$ cat src/rtl/dmem_arb_pkg.sv
// Shared types for the data-memory arbiter: request/response structs,
// owner tags and default parameter values.
package dmem_arb_pkg;

  typedef enum logic {
    OWN_CORE = 1'b0,
    OWN_VEC  = 1'b1
  } dmem_owner_t;

  localparam int DEF_MAX_OUTSTANDING = 4;
  localparam int DEF_STARVE_LIMIT    = 8;
  localparam bit DEF_WRITE_RSP       = 1'b1;

  typedef struct packed {
    logic        valid;
    logic        do_read;
    logic        do_write;
    logic [3:0]  be;
    logic [31:0] addr;
    logic [31:0] wdata;
  } memory_io_req;

  typedef struct packed {
    logic        valid;
    logic [31:0] rdata;
  } memory_io_rsp;

  localparam memory_io_req memory_io_no_req = '0;
  localparam memory_io_rsp memory_io_no_rsp = '0;

  // A granted request occupies an owner slot only if a response will come back.
  function automatic logic needs_rsp(memory_io_req r, bit write_rsp);
    return r.do_read || (write_rsp && r.do_write);
  endfunction

endpackage

$ cat src/rtl/dmem_arbiter_if.sv
// Bus bundle between the two requesters, the arbiter and the memory path.
// Requests are valid-qualified; a request is taken in the cycle its gnt is 1,
// otherwise the requester holds it unchanged. Responses carry their own valid
// and are never back-pressured.
interface dmem_arbiter_if;
  import dmem_arb_pkg::*;

  memory_io_req core_req;
  logic         core_gnt;
  memory_io_rsp core_rsp;
  memory_io_req vec_req;
  logic         vec_gnt;
  memory_io_rsp vec_rsp;
  memory_io_req mem_req;
  memory_io_rsp mem_rsp;

  modport slave (
    input  core_req, vec_req, mem_rsp,
    output core_gnt, core_rsp, vec_gnt, vec_rsp, mem_req
  );

  modport master (
    output core_req, vec_req, mem_rsp,
    input  core_gnt, core_rsp, vec_gnt, vec_rsp, mem_req
  );
endinterface

$ cat src/rtl/dmem_owner_fifo.sv
// One-bit in-order FIFO recording which requester owns each outstanding
// memory request. Supports push and pop in the same cycle, even when full.
module dmem_owner_fifo
  import dmem_arb_pkg::*;
#(
  parameter int DEPTH = DEF_MAX_OUTSTANDING
) (
  input  logic                     clk,
  input  logic                     reset,
  input  logic                     i_push,
  input  dmem_owner_t              i_push_data,
  input  logic                     i_pop,
  output dmem_owner_t              o_head,
  output logic                     o_full,
  output logic                     o_empty,
  output logic [$clog2(DEPTH):0]   o_count
);
  localparam int AW = $clog2(DEPTH);
  localparam int CW = AW + 1;

  dmem_owner_t     r_mem [DEPTH];
  logic [AW-1:0]   r_wr_ptr;
  logic [AW-1:0]   r_rd_ptr;
  logic [CW-1:0]   r_count;
  logic            w_push_ok;
  logic            w_pop_ok;

  assign o_full    = (r_count == CW'(DEPTH));
  assign o_empty   = (r_count == '0);
  assign o_count   = r_count;
  assign o_head    = r_mem[r_rd_ptr];
  // A full FIFO still accepts a push when the head leaves in the same cycle.
  assign w_pop_ok  = i_pop && !o_empty;
  assign w_push_ok = i_push && (!o_full || w_pop_ok);

  always_ff @(posedge clk or posedge reset) begin
    if (reset) begin
      r_wr_ptr <= '0;
      r_rd_ptr <= '0;
      r_count  <= '0;
      for (int i = 0; i < DEPTH; i++) r_mem[i] <= OWN_CORE;
    end else begin
      if (w_push_ok) begin
        r_mem[r_wr_ptr] <= i_push_data;
        r_wr_ptr        <= r_wr_ptr + AW'(1);
      end
      if (w_pop_ok) r_rd_ptr <= r_rd_ptr + AW'(1);
      case ({w_push_ok, w_pop_ok})
        2'b10:   r_count <= r_count + CW'(1);
        2'b01:   r_count <= r_count - CW'(1);
        default: r_count <= r_count;
      endcase
    end
  end
endmodule

$ cat src/rtl/dmem_arbiter.sv
// Shares one data-memory port between the scalar core and the vector unit,
// tracking request owners in order so responses return to their issuer.
module dmem_arbiter
  import dmem_arb_pkg::*;
#(
  parameter int MAX_OUTSTANDING = DEF_MAX_OUTSTANDING,
  parameter int STARVE_LIMIT    = DEF_STARVE_LIMIT,
  parameter bit WRITE_RSP       = DEF_WRITE_RSP
) (
  input  logic                               clk,
  input  logic                               reset,
  dmem_arbiter_if.slave                      bus,
  output logic [$clog2(MAX_OUTSTANDING):0]   inflight,
  output logic                               rsp_orphan,
  output logic [$clog2(STARVE_LIMIT+1)-1:0]  dbg_starve_cnt
);
  localparam int SCW = $clog2(STARVE_LIMIT + 1);

  logic [SCW-1:0]  r_starve_cnt;
  logic            r_orphan;
  logic            w_pop;
  logic            w_push;
  logic            w_can_issue;
  logic            w_vec_forced;
  logic            w_core_gnt;
  logic            w_vec_gnt;
  logic            w_full;
  logic            w_empty;
  dmem_owner_t     w_head;
  dmem_owner_t     w_push_owner;
  memory_io_req    w_sel_req;

  always_comb begin
    w_pop        = bus.mem_rsp.valid && !w_empty;
    w_can_issue  = !w_full || w_pop;
    w_vec_forced = (r_starve_cnt == SCW'(STARVE_LIMIT));
    w_core_gnt   = w_can_issue && bus.core_req.valid
                   && !(bus.vec_req.valid && w_vec_forced);
    w_vec_gnt    = w_can_issue && bus.vec_req.valid && !w_core_gnt;
    w_sel_req    = memory_io_no_req;
    if (w_core_gnt)     w_sel_req = bus.core_req;
    else if (w_vec_gnt) w_sel_req = bus.vec_req;
    w_push       = (w_core_gnt || w_vec_gnt) && needs_rsp(w_sel_req, WRITE_RSP);
    w_push_owner = w_vec_gnt ? OWN_VEC : OWN_CORE;
  end

  // Responses arrive in issue order, so the FIFO head always names the owner.
  always_comb begin
    bus.core_gnt = w_core_gnt;
    bus.vec_gnt  = w_vec_gnt;
    bus.mem_req  = w_sel_req;
    bus.core_rsp = memory_io_no_rsp;
    bus.vec_rsp  = memory_io_no_rsp;
    if (w_pop) begin
      if (w_head == OWN_VEC) bus.vec_rsp  = bus.mem_rsp;
      else                   bus.core_rsp = bus.mem_rsp;
    end
  end

  dmem_owner_fifo #(
    .DEPTH (MAX_OUTSTANDING)
  ) u_owner_fifo (
    .clk         (clk),
    .reset       (reset),
    .i_push      (w_push),
    .i_push_data (w_push_owner),
    .i_pop       (w_pop),
    .o_head      (w_head),
    .o_full      (w_full),
    .o_empty     (w_empty),
    .o_count     (inflight)
  );

  always_ff @(posedge clk or posedge reset) begin
    if (reset) begin
      r_starve_cnt <= '0;
      r_orphan     <= 1'b0;
    end else begin
      if (!bus.vec_req.valid || w_vec_gnt)
        r_starve_cnt <= '0;
      else if (w_core_gnt && !w_vec_forced)
        r_starve_cnt <= r_starve_cnt + SCW'(1);
      if (bus.mem_rsp.valid && w_empty)
        r_orphan <= 1'b1;
    end
  end

  assign rsp_orphan     = r_orphan;
  assign dbg_starve_cnt = r_starve_cnt;
endmodule

$ cat src/flat_wrapper.sv
// flat-port wrapper written by rule: the top's interface ports become plain ports
module dmem_arbiter_flat import dmem_arb_pkg::*;
#(
  parameter int MAX_OUTSTANDING = DEF_MAX_OUTSTANDING,
  parameter int STARVE_LIMIT    = DEF_STARVE_LIMIT,
  parameter bit WRITE_RSP       = DEF_WRITE_RSP
)
  (clk, reset, inflight, rsp_orphan, dbg_starve_cnt, bus_core_req, bus_vec_req, bus_mem_rsp, bus_core_gnt, bus_core_rsp, bus_vec_gnt, bus_vec_rsp, bus_mem_req);
  dmem_arbiter_if bus_i ();
  input  logic clk;
  input  logic reset;
  output logic [$clog2(MAX_OUTSTANDING):0] inflight;
  output logic rsp_orphan;
  output logic [$clog2(STARVE_LIMIT+1)-1:0] dbg_starve_cnt;
  input wire logic [$bits(bus_i.core_req)-1:0] bus_core_req;
  input wire logic [$bits(bus_i.vec_req)-1:0] bus_vec_req;
  input wire logic [$bits(bus_i.mem_rsp)-1:0] bus_mem_rsp;
  output wire logic [$bits(bus_i.core_gnt)-1:0] bus_core_gnt;
  output wire logic [$bits(bus_i.core_rsp)-1:0] bus_core_rsp;
  output wire logic [$bits(bus_i.vec_gnt)-1:0] bus_vec_gnt;
  output wire logic [$bits(bus_i.vec_rsp)-1:0] bus_vec_rsp;
  output wire logic [$bits(bus_i.mem_req)-1:0] bus_mem_req;
  assign bus_i.core_req = bus_core_req;
  assign bus_i.vec_req = bus_vec_req;
  assign bus_i.mem_rsp = bus_mem_rsp;
  assign bus_core_gnt = bus_i.core_gnt;
  assign bus_core_rsp = bus_i.core_rsp;
  assign bus_vec_gnt = bus_i.vec_gnt;
  assign bus_vec_rsp = bus_i.vec_rsp;
  assign bus_mem_req = bus_i.mem_req;
  dmem_arbiter #(.MAX_OUTSTANDING(MAX_OUTSTANDING), .STARVE_LIMIT(STARVE_LIMIT), .WRITE_RSP(WRITE_RSP)) u_core (.clk(clk), .reset(reset), .bus(bus_i), .inflight(inflight), .rsp_orphan(rsp_orphan), .dbg_starve_cnt(dbg_starve_cnt));
endmodule
$ cat config.mk
export PLATFORM = ihp-sg13g2
export DESIGN_NAME = dmem_arbiter_flat
export DESIGN_NICKNAME = d
export VERILOG_FILES = /design/src/rtl/dmem_arb_pkg.sv /design/src/rtl/dmem_arbiter_if.sv /design/src/rtl/dmem_owner_fifo.sv /design/src/rtl/dmem_arbiter.sv /design/src/flat_wrapper.sv
export SDC_FILE = /design/constraint.sdc
export NUM_CORES = 1
export LEC_CHECK = 0
export BUFFER_PORTS_ARGS = -buffer_cell sg13g2_buf_2
export CORE_ASPECT_RATIO = 0.5
export CORE_MARGIN = 17
export CORE_UTILIZATION = 25
export CTS_BUF_LIST = sg13g2_buf_4
export DETAILED_ROUTE_END_ITERATION = 8
export PLACE_DENSITY = 0.74
export SYNTH_ARGS = -nofsm -noshare
export SYNTH_HDL_FRONTEND = slang
export SYNTH_SLANG_ARGS = --single-unit
export TNS_END_PERCENT = 100
$ cat constraint.sdc
create_clock -name clk -period 1.3 [get_ports clk]
set_input_delay 0.13 -clock clk [delete_from_list [all_inputs] [get_ports clk]]
set_output_delay 0.13 -clock clk [all_outputs]
set_load 0.05 [all_outputs]
# Yosys cells after proc, flatten, opt, wreduce, memory -nomap -nowiden
# Index checks and enable logic that the tools add are counted.
# W data, S select, Z words.
[totals]
register_bits = 16
input_bits = 177
output_inout_bits = 147
word_cells = 65
[op_classes]
n_addsub = 5
order_cmp = 3
n_eq_ne = 4
n_mux = 16
bitwise = 2
n_reduce_logical = 26
[op_table]
columns = ["op", "n"]
rows = [
  ["$mux W71", 2],
  ["$mux W33", 4],
  ["$logic_and A1 B1 Y1", 12],
  ["$mux W4", 2],
  ["$ge A3 B3 Y1 const B", 2],
  ["$logic_not A1 Y1", 6],
  ["$not A2 Y3", 2],
  ["$pmux W3 S2", 1],
  ["$logic_or A1 B1 Y1", 5],
  ["$add A2 B1 Y2 const B", 2],
  ["$add A4 B1 Y4 const B", 1],
  ["$bwmux W4", 1],
  ["$eq A4 B4 Y1 const B", 1],
  ["$mux W1", 4],
  ["$reduce_bool A2 Y1", 2],
  ["$add A3 B1 Y3 const B", 1],
  ["$eq A3 B3 Y1 const B", 1],
  ["$logic_not A3 Y1", 1],
  ["$lt A3 B1 Y1 const B", 1],
  ["$sub A3 B1 Y3 const B", 1],
  ["$bmux W1 S2", 1],
  ["$demux W1 S2", 1],
  ["$eq A2 B1 Y1 const B", 1],
  ["$eq A2 B2 Y1 const B", 1],
]

# Logic depth before layout (Yosys ltp)
[depth]
depth_word = 15
ltp_mapped = 9
ltp_nobuf = 6

# By module
# A second synthesis with hierarchy kept.
[unflattened]
hier_cells = 423
area_unflattened_um2 = 5013.1
[by_module_without_submodules]
columns = ["mod", "n_inst", "cells_each", "area_each_um2", "seq_area_each_um2"]
rows = [
  ["dmem_arbiter", 1, 361, 3855.6, 244.9],
  ["dmem_owner_fifo", 1, 62, 1157.5, 538.9],
]

# Worst setup path after synthesis
# Ideal clock, no wire load.
[synth_timing]
path_type = "reg2out"
startpoint = "reg u_core.r_starve_cnt[3] (netlist: u_core.dbg_starve_cnt[3])"
endpoint = "out bus_mem_req[35]"
arrival_time_ps = 1395
required_time_ps = 1170
setup_slack_ps = -225
path_stages_with_launch = 8
path_buffers = 2
path_cell_list = "dfrbpq_1 > nor2b_1 > a21oi_1 > nor3_1 > buf_2 > buf_1 > a22oi_1 > inv_1"
[synth_via]
elab_chain_len = 8
[synth_rtl]
columns = ["item", "line_no", "text"]
rows = [
  ["start: declaration", "dmem_arbiter.sv:19", "logic [SCW-1:0] r_starve_cnt;"],
  ["start signal: assignment", "dmem_arbiter.sv:82", "r_starve_cnt <= r_starve_cnt + SCW'(1);"],
  ["$eq A4 B4 Y1", "dmem_arbiter.sv:36", "w_vec_forced = (r_starve_cnt == SCW'(STARVE_LIMIT));"],
  ["$logic_and A1 B1 Y1", "dmem_arbiter.sv:38", "&& !(bus.vec_req.valid && w_vec_forced);"],
  ["$logic_not A1 Y1", "dmem_arbiter.sv:38", ""],
  ["$logic_and A1 B1 Y1", "dmem_arbiter.sv:38", ""],
  ["$logic_not A1 Y1", "dmem_arbiter.sv:39", "w_vec_gnt = w_can_issue && bus.vec_req.valid && !w_core_gnt;"],
  ["$logic_and A1 B1 Y1", "dmem_arbiter.sv:39", ""],
  ["named net bus_vec_gnt", "flat_wrapper.sv:20", "output wire logic [$bits(bus_i.vec_gnt)-1:0] bus_vec_gnt;"],
  ["$mux W71", "dmem_arbiter.sv:42", "else if (w_vec_gnt) w_sel_req = bus.vec_req;"],
  ["$mux W71", "dmem_arbiter.sv:41", "if (w_core_gnt) w_sel_req = bus.core_req;"],
  ["end: declaration", "flat_wrapper.sv:22", "output wire logic [$bits(bus_i.mem_req)-1:0] bus_mem_req;"],
]
# The timed path passes the listed nets, and every way through them passes these cells.

# Worst setup path in the final report
[layout_timing]
startpoint = "reg u_core.r_starve_cnt[2] (netlist: u_core.dbg_starve_cnt[2])"
endpoint = "out bus_mem_req[6]"
[layout_via]
elab_chain_len = 8
[layout_rtl]
columns = ["item", "line_no"]
rows = [
  ["$eq A4 B4 Y1 *", "dmem_arbiter.sv:36"],
  ["$logic_and A1 B1 Y1 *", "dmem_arbiter.sv:38"],
  ["$logic_not A1 Y1 *", "dmem_arbiter.sv:38"],
  ["$logic_and A1 B1 Y1 *", "dmem_arbiter.sv:38"],
  ["$logic_not A1 Y1", "dmem_arbiter.sv:39"],
  ["$logic_and A1 B1 Y1", "dmem_arbiter.sv:39"],
  ["$mux W71", "dmem_arbiter.sv:42"],
  ["$mux W71 *", "dmem_arbiter.sv:41"],
]
# Mark *: on every way between the ends. The rest lies on a longest branch, timed or not.

==> results.txt <==
The via density per instance came out at 5.36. The clock latency reported for the late side of the worst-skew pair came out at about 0.18 ns. The clock-pin slew on the worst setup and hold paths came out at 0.04 ns.

The post-detailed-route count of antenna-violating nets came out at 0. The top achievable clock speed came out at 0.686 GHz. The number of I/O port buffers is 323. The final count of pins violating max slew came out at 0.

The number of max-fanout violations in the final report came out at 0. The maximum fanout along the worst path is 8. The static leakage power is slightly below 400 nW. On the critical path, the stage with the largest delay is an instance of sg13g2_dfrbpq_2.

The worst supply voltage drop on vdd came out at slightly above 9000 uV. The effective utilization at floorplan came out at 0.265. Counting every net in the synthesized netlist gives 501. The checks that failed: negative setup slack. The top cell types in the final layout, fill and taps aside, are sg13g2_buf_2, sg13g2_buf_8, sg13g2_a22oi_1. The part of the total power dissipated in the clock network is 0.045. Synthesis produced 324 cells. The most frequent standard cell in the layout excluding fill and tap cells is sg13g2_buf_2. After the last flow step, the layout net total stands at a little under 900. Summed over all layers, the global routing overflow is 0. The largest net degree at the start of global routing came out at 9.

The internal power consumption is 3.41 mW. For this run, the number of Yosys warnings is 1. The number of top-level pins came out at 324. The area share of the largest cell type after synthesis is 0.223.

The final critical-path share of the clock period is 1.12. Data on the critical path is required at its endpoint by between 1 and 1.5 ns. Between clock sinks in the finished design, the worst skew comes to a little under 0.006 ns.

The number of clock buffers inserted by TritonCTS is 5. The Metal4 track demand over resource in global routing is 0.000576. Traced cell by cell, the critical path runs through nor2_2 > nand3_1 > and2_1 > nor2b_2 > buf_8 > buf_16 > buf_16 > a22oi_1 > inv_1 > buf_4. The synthesized design spends more area on one cell type than any other, namely sg13g2_dfrbpq_1.

The first-pass GRT wire length is between 20000 and 30000 um. The die extent in x is approximately 200 um. The setup violation total in the final timing report came out at 117. STA classifies the critical path endpoint as an output pin. The switching share of total power is 0.425. The first-pass detailed-route iteration total came out at 4. The share of total power dissipated in combinational logic is 0.791. In the global route stage, Metal3 resource usage came out at 0.142. The number of antenna diodes came out at 0. The worst hold slack across all endpoints is around 0.13 ns. The area growth from synthesis to final layout is 171%.

The TritonCTS clock tree is done. The largest stage delay on the critical path came out at 0.20 ns. The overall routing resource usage came out at 0.102. The register bit total from synthesis came out at 16. The full die area is 0.0238 sq mm. On the critical path the largest part of the delay comes from simple AND/OR/NAND/NOR gates. CTS placed an instance of sg13g2_buf_4 at the clock tree root. The distinct cell type count after synthesis is 28. The total via count in the routed design is 3803. The maximum level of the CTS H-tree came out at 2. The count of unresolved DRC violations after routing came out at 0. The shortest period the worst path allows came out at 1.46 ns.

The via count of the first global-routing pass came out at between 3000 and 4000. The maximum root-to-sink buffer count came out at 2. The row count is 21.

In the global route stage, Metal2 resource usage came out at 0.286. The worst hold-check path type is in2reg. The switching power summed over all nets is 2.52 mW. The number of sinks driven by the clock tree came out at 16.

The summed instance area of the synthesized netlist is 0.00352 sq mm. For the pin with the worst max-slew slack, the measured transition is 0.203 ns. The number of antenna violations at the first check in global routing came out at 0. The critical path's most frequent cell is sg13g2_buf_16.

The half-perimeter wire length after detailed placement came out at 15100 um. During tapcell insertion the tool placed 0 well taps. Setup repair after global routing could not meet its margin everywhere. The final wirelength is 21400 um. The worst slew margin relative to its limit came out at 0.919. The power density over cell area is 623 mW/mm^2.

The worst setup timing slack at the placement stage is -0.0306 ns. The fraction of layout cells with a size suffix above 1 came out at 0.618. The final RePlAce weighted congestion came out at ~0.63. Yosys attributes the largest share of cell area to sg13g2_dfrbpq_1, sg13g2_a22oi_1, sg13g2_and2_1, sg13g2_inv_1, sg13g2_buf_1. The number of design-rule violations left by the first detailed-router iteration is 274. The most congested layer reported by global routing is Metal2. The power share of the sequential group came out at 0.164.

The run finished, with violations left. The number of buffer and inverter instances along the worst setup path is 5. The average routed wire per standard cell came out at roughly 30 um.

The total core area is 0.0133 sq mm. Max-cap violations in this run came to 0. The number of failing hold endpoints at the final stage came out at 0. The critical path is of the reg2out type. Each instance of the synthesized netlist takes up on average between 10 and 15 sq um. The sequential element share of the synthesized area is 0.223.

The die height came out at 118 um. The final setup slack of the worst path came out at -0.158 ns. The total of hold buffers inserted after clock tree synthesis is 0. The worst setup path is launched from a flip-flop. The arrival time at the worst endpoint came out at 1.33 ns.
## synth_stat cells, drive strengths merged
library cell / n
and2: 66
a22oi: 72
nor2b: 5
or4: 1
nor4: 1
nand3: 2
nand2b: 2
mux4: 1
nand2: 4
xor2: 1
nor2: 16
nor3: 6
xnor2: 4
a21o: 2
nand4: 1
nand3b: 3
inv: 77
buf: 24
o21ai: 8
or2: 1
a21oi: 6
dfrbpq: 16
mux2: 5
## repair_timing
action / CTS / global route
setup buffers: 13 / 11
resized for setup: 216 / 118
pin swaps: 61 / 83
setup endpoints to repair: 134 / 145
## through the flow
step	area [sq um]	util	std cells	TNS, ns	total power [mW]
CTS	8460	0.638	702	-5.80	5.08
finish	9530	0.718	710	-7.08	5.93
global placement	6850	0.517	681	-0.00636	4.00
global route	9530	0.718	710	-17.77	6.16
detailed placement	6850	0.517	681	-0.429	4.03
floorplan	3610	-	324	-0.0257	3.02
## layer usage
layer   vias up  wire length (um)  part of all wire
Metal3      190              8090              0.38
Metal1     1854                 -                 -
Metal2     1756             12000              0.56
Metal4        3              1370             0.064
Metal5        -                 7           0.00033
## logic make-up (layout without fill, tap and decap cells)
kind of cell,count (synthesis),after routing,share of synthesized area
buffers and inverters,101,487,0.177
flip-flops,16,16,0.223
AND/OR/NAND/NOR,108,108,0.277
AO/OA/AOI/OAI,88,88,0.266
XOR/XNOR,5,5,0.0207
multiplexers,6,6,0.0367
## power by group through the flow
stage               clock (mW)  combinational [mW]  sequential [mW]
finish                   0.266                4.69            0.973
global route             0.293                4.88            0.988
CTS                      0.269                3.84            0.970
detailed placement           0                3.06            0.973
global placement             0                3.03            0.972
floorplan                    0                1.98             1.04
## flip-flops by register name, summed over array words and instances, names as in the netlist
signal and cells:
u_core.dbg_starve_cnt 4, u_core.u_owner_fifo.r_mem 4, u_core.u_owner_fifo.o_count 3, u_core.u_owner_fifo.r_rd_ptr 2, u_core.u_owner_fifo.r_wr_ptr 2, u_core.rsp_orphan 1
## worst paths after layout
path,slack (ns),depth (start not counted),from,to
worst max register to register,-0.02,8,u_core.dbg_starve_cnt[1],u_core.u_owner_fifo.r_mem[3]
worst min-delay path,0.13,3,bus_vec_req[70],u_core.dbg_starve_cnt[2]
worst max-delay path,-0.16,10,u_core.dbg_starve_cnt[2],bus_mem_req[6]
worst min register to register,0.29,1,u_core.rsp_orphan,u_core.rsp_orphan
max in group asynchronous,0.72,3,reset,u_core.dbg_starve_cnt[1]
min in group asynchronous,0.32,2,reset,u_core.u_owner_fifo.r_rd_ptr[0]
## worst register-to-register path: stages, from the launching register on
cell             delay (ns)
sg13g2_dfrbpq_2        0.20
sg13g2_buf_1           0.12
sg13g2_nand2b_1        0.11
sg13g2_o21ai_1         0.13
sg13g2_a22oi_1         0.15
sg13g2_buf_1           0.11
sg13g2_buf_1           0.07
sg13g2_or4_1           0.19
sg13g2_mux2_1          0.13
## final cells by class
class / count / area, sq um
multi-input combinational: 207 / 2200
clock inverter: 3 / 16.3
sequential: 16 / 798
fill: 578 / 3730
clock buffer: 5 / 72.6
inverter: 77 / 463
timing repair buffer: 402 / 5980
(Power assumes the default switching activity.)
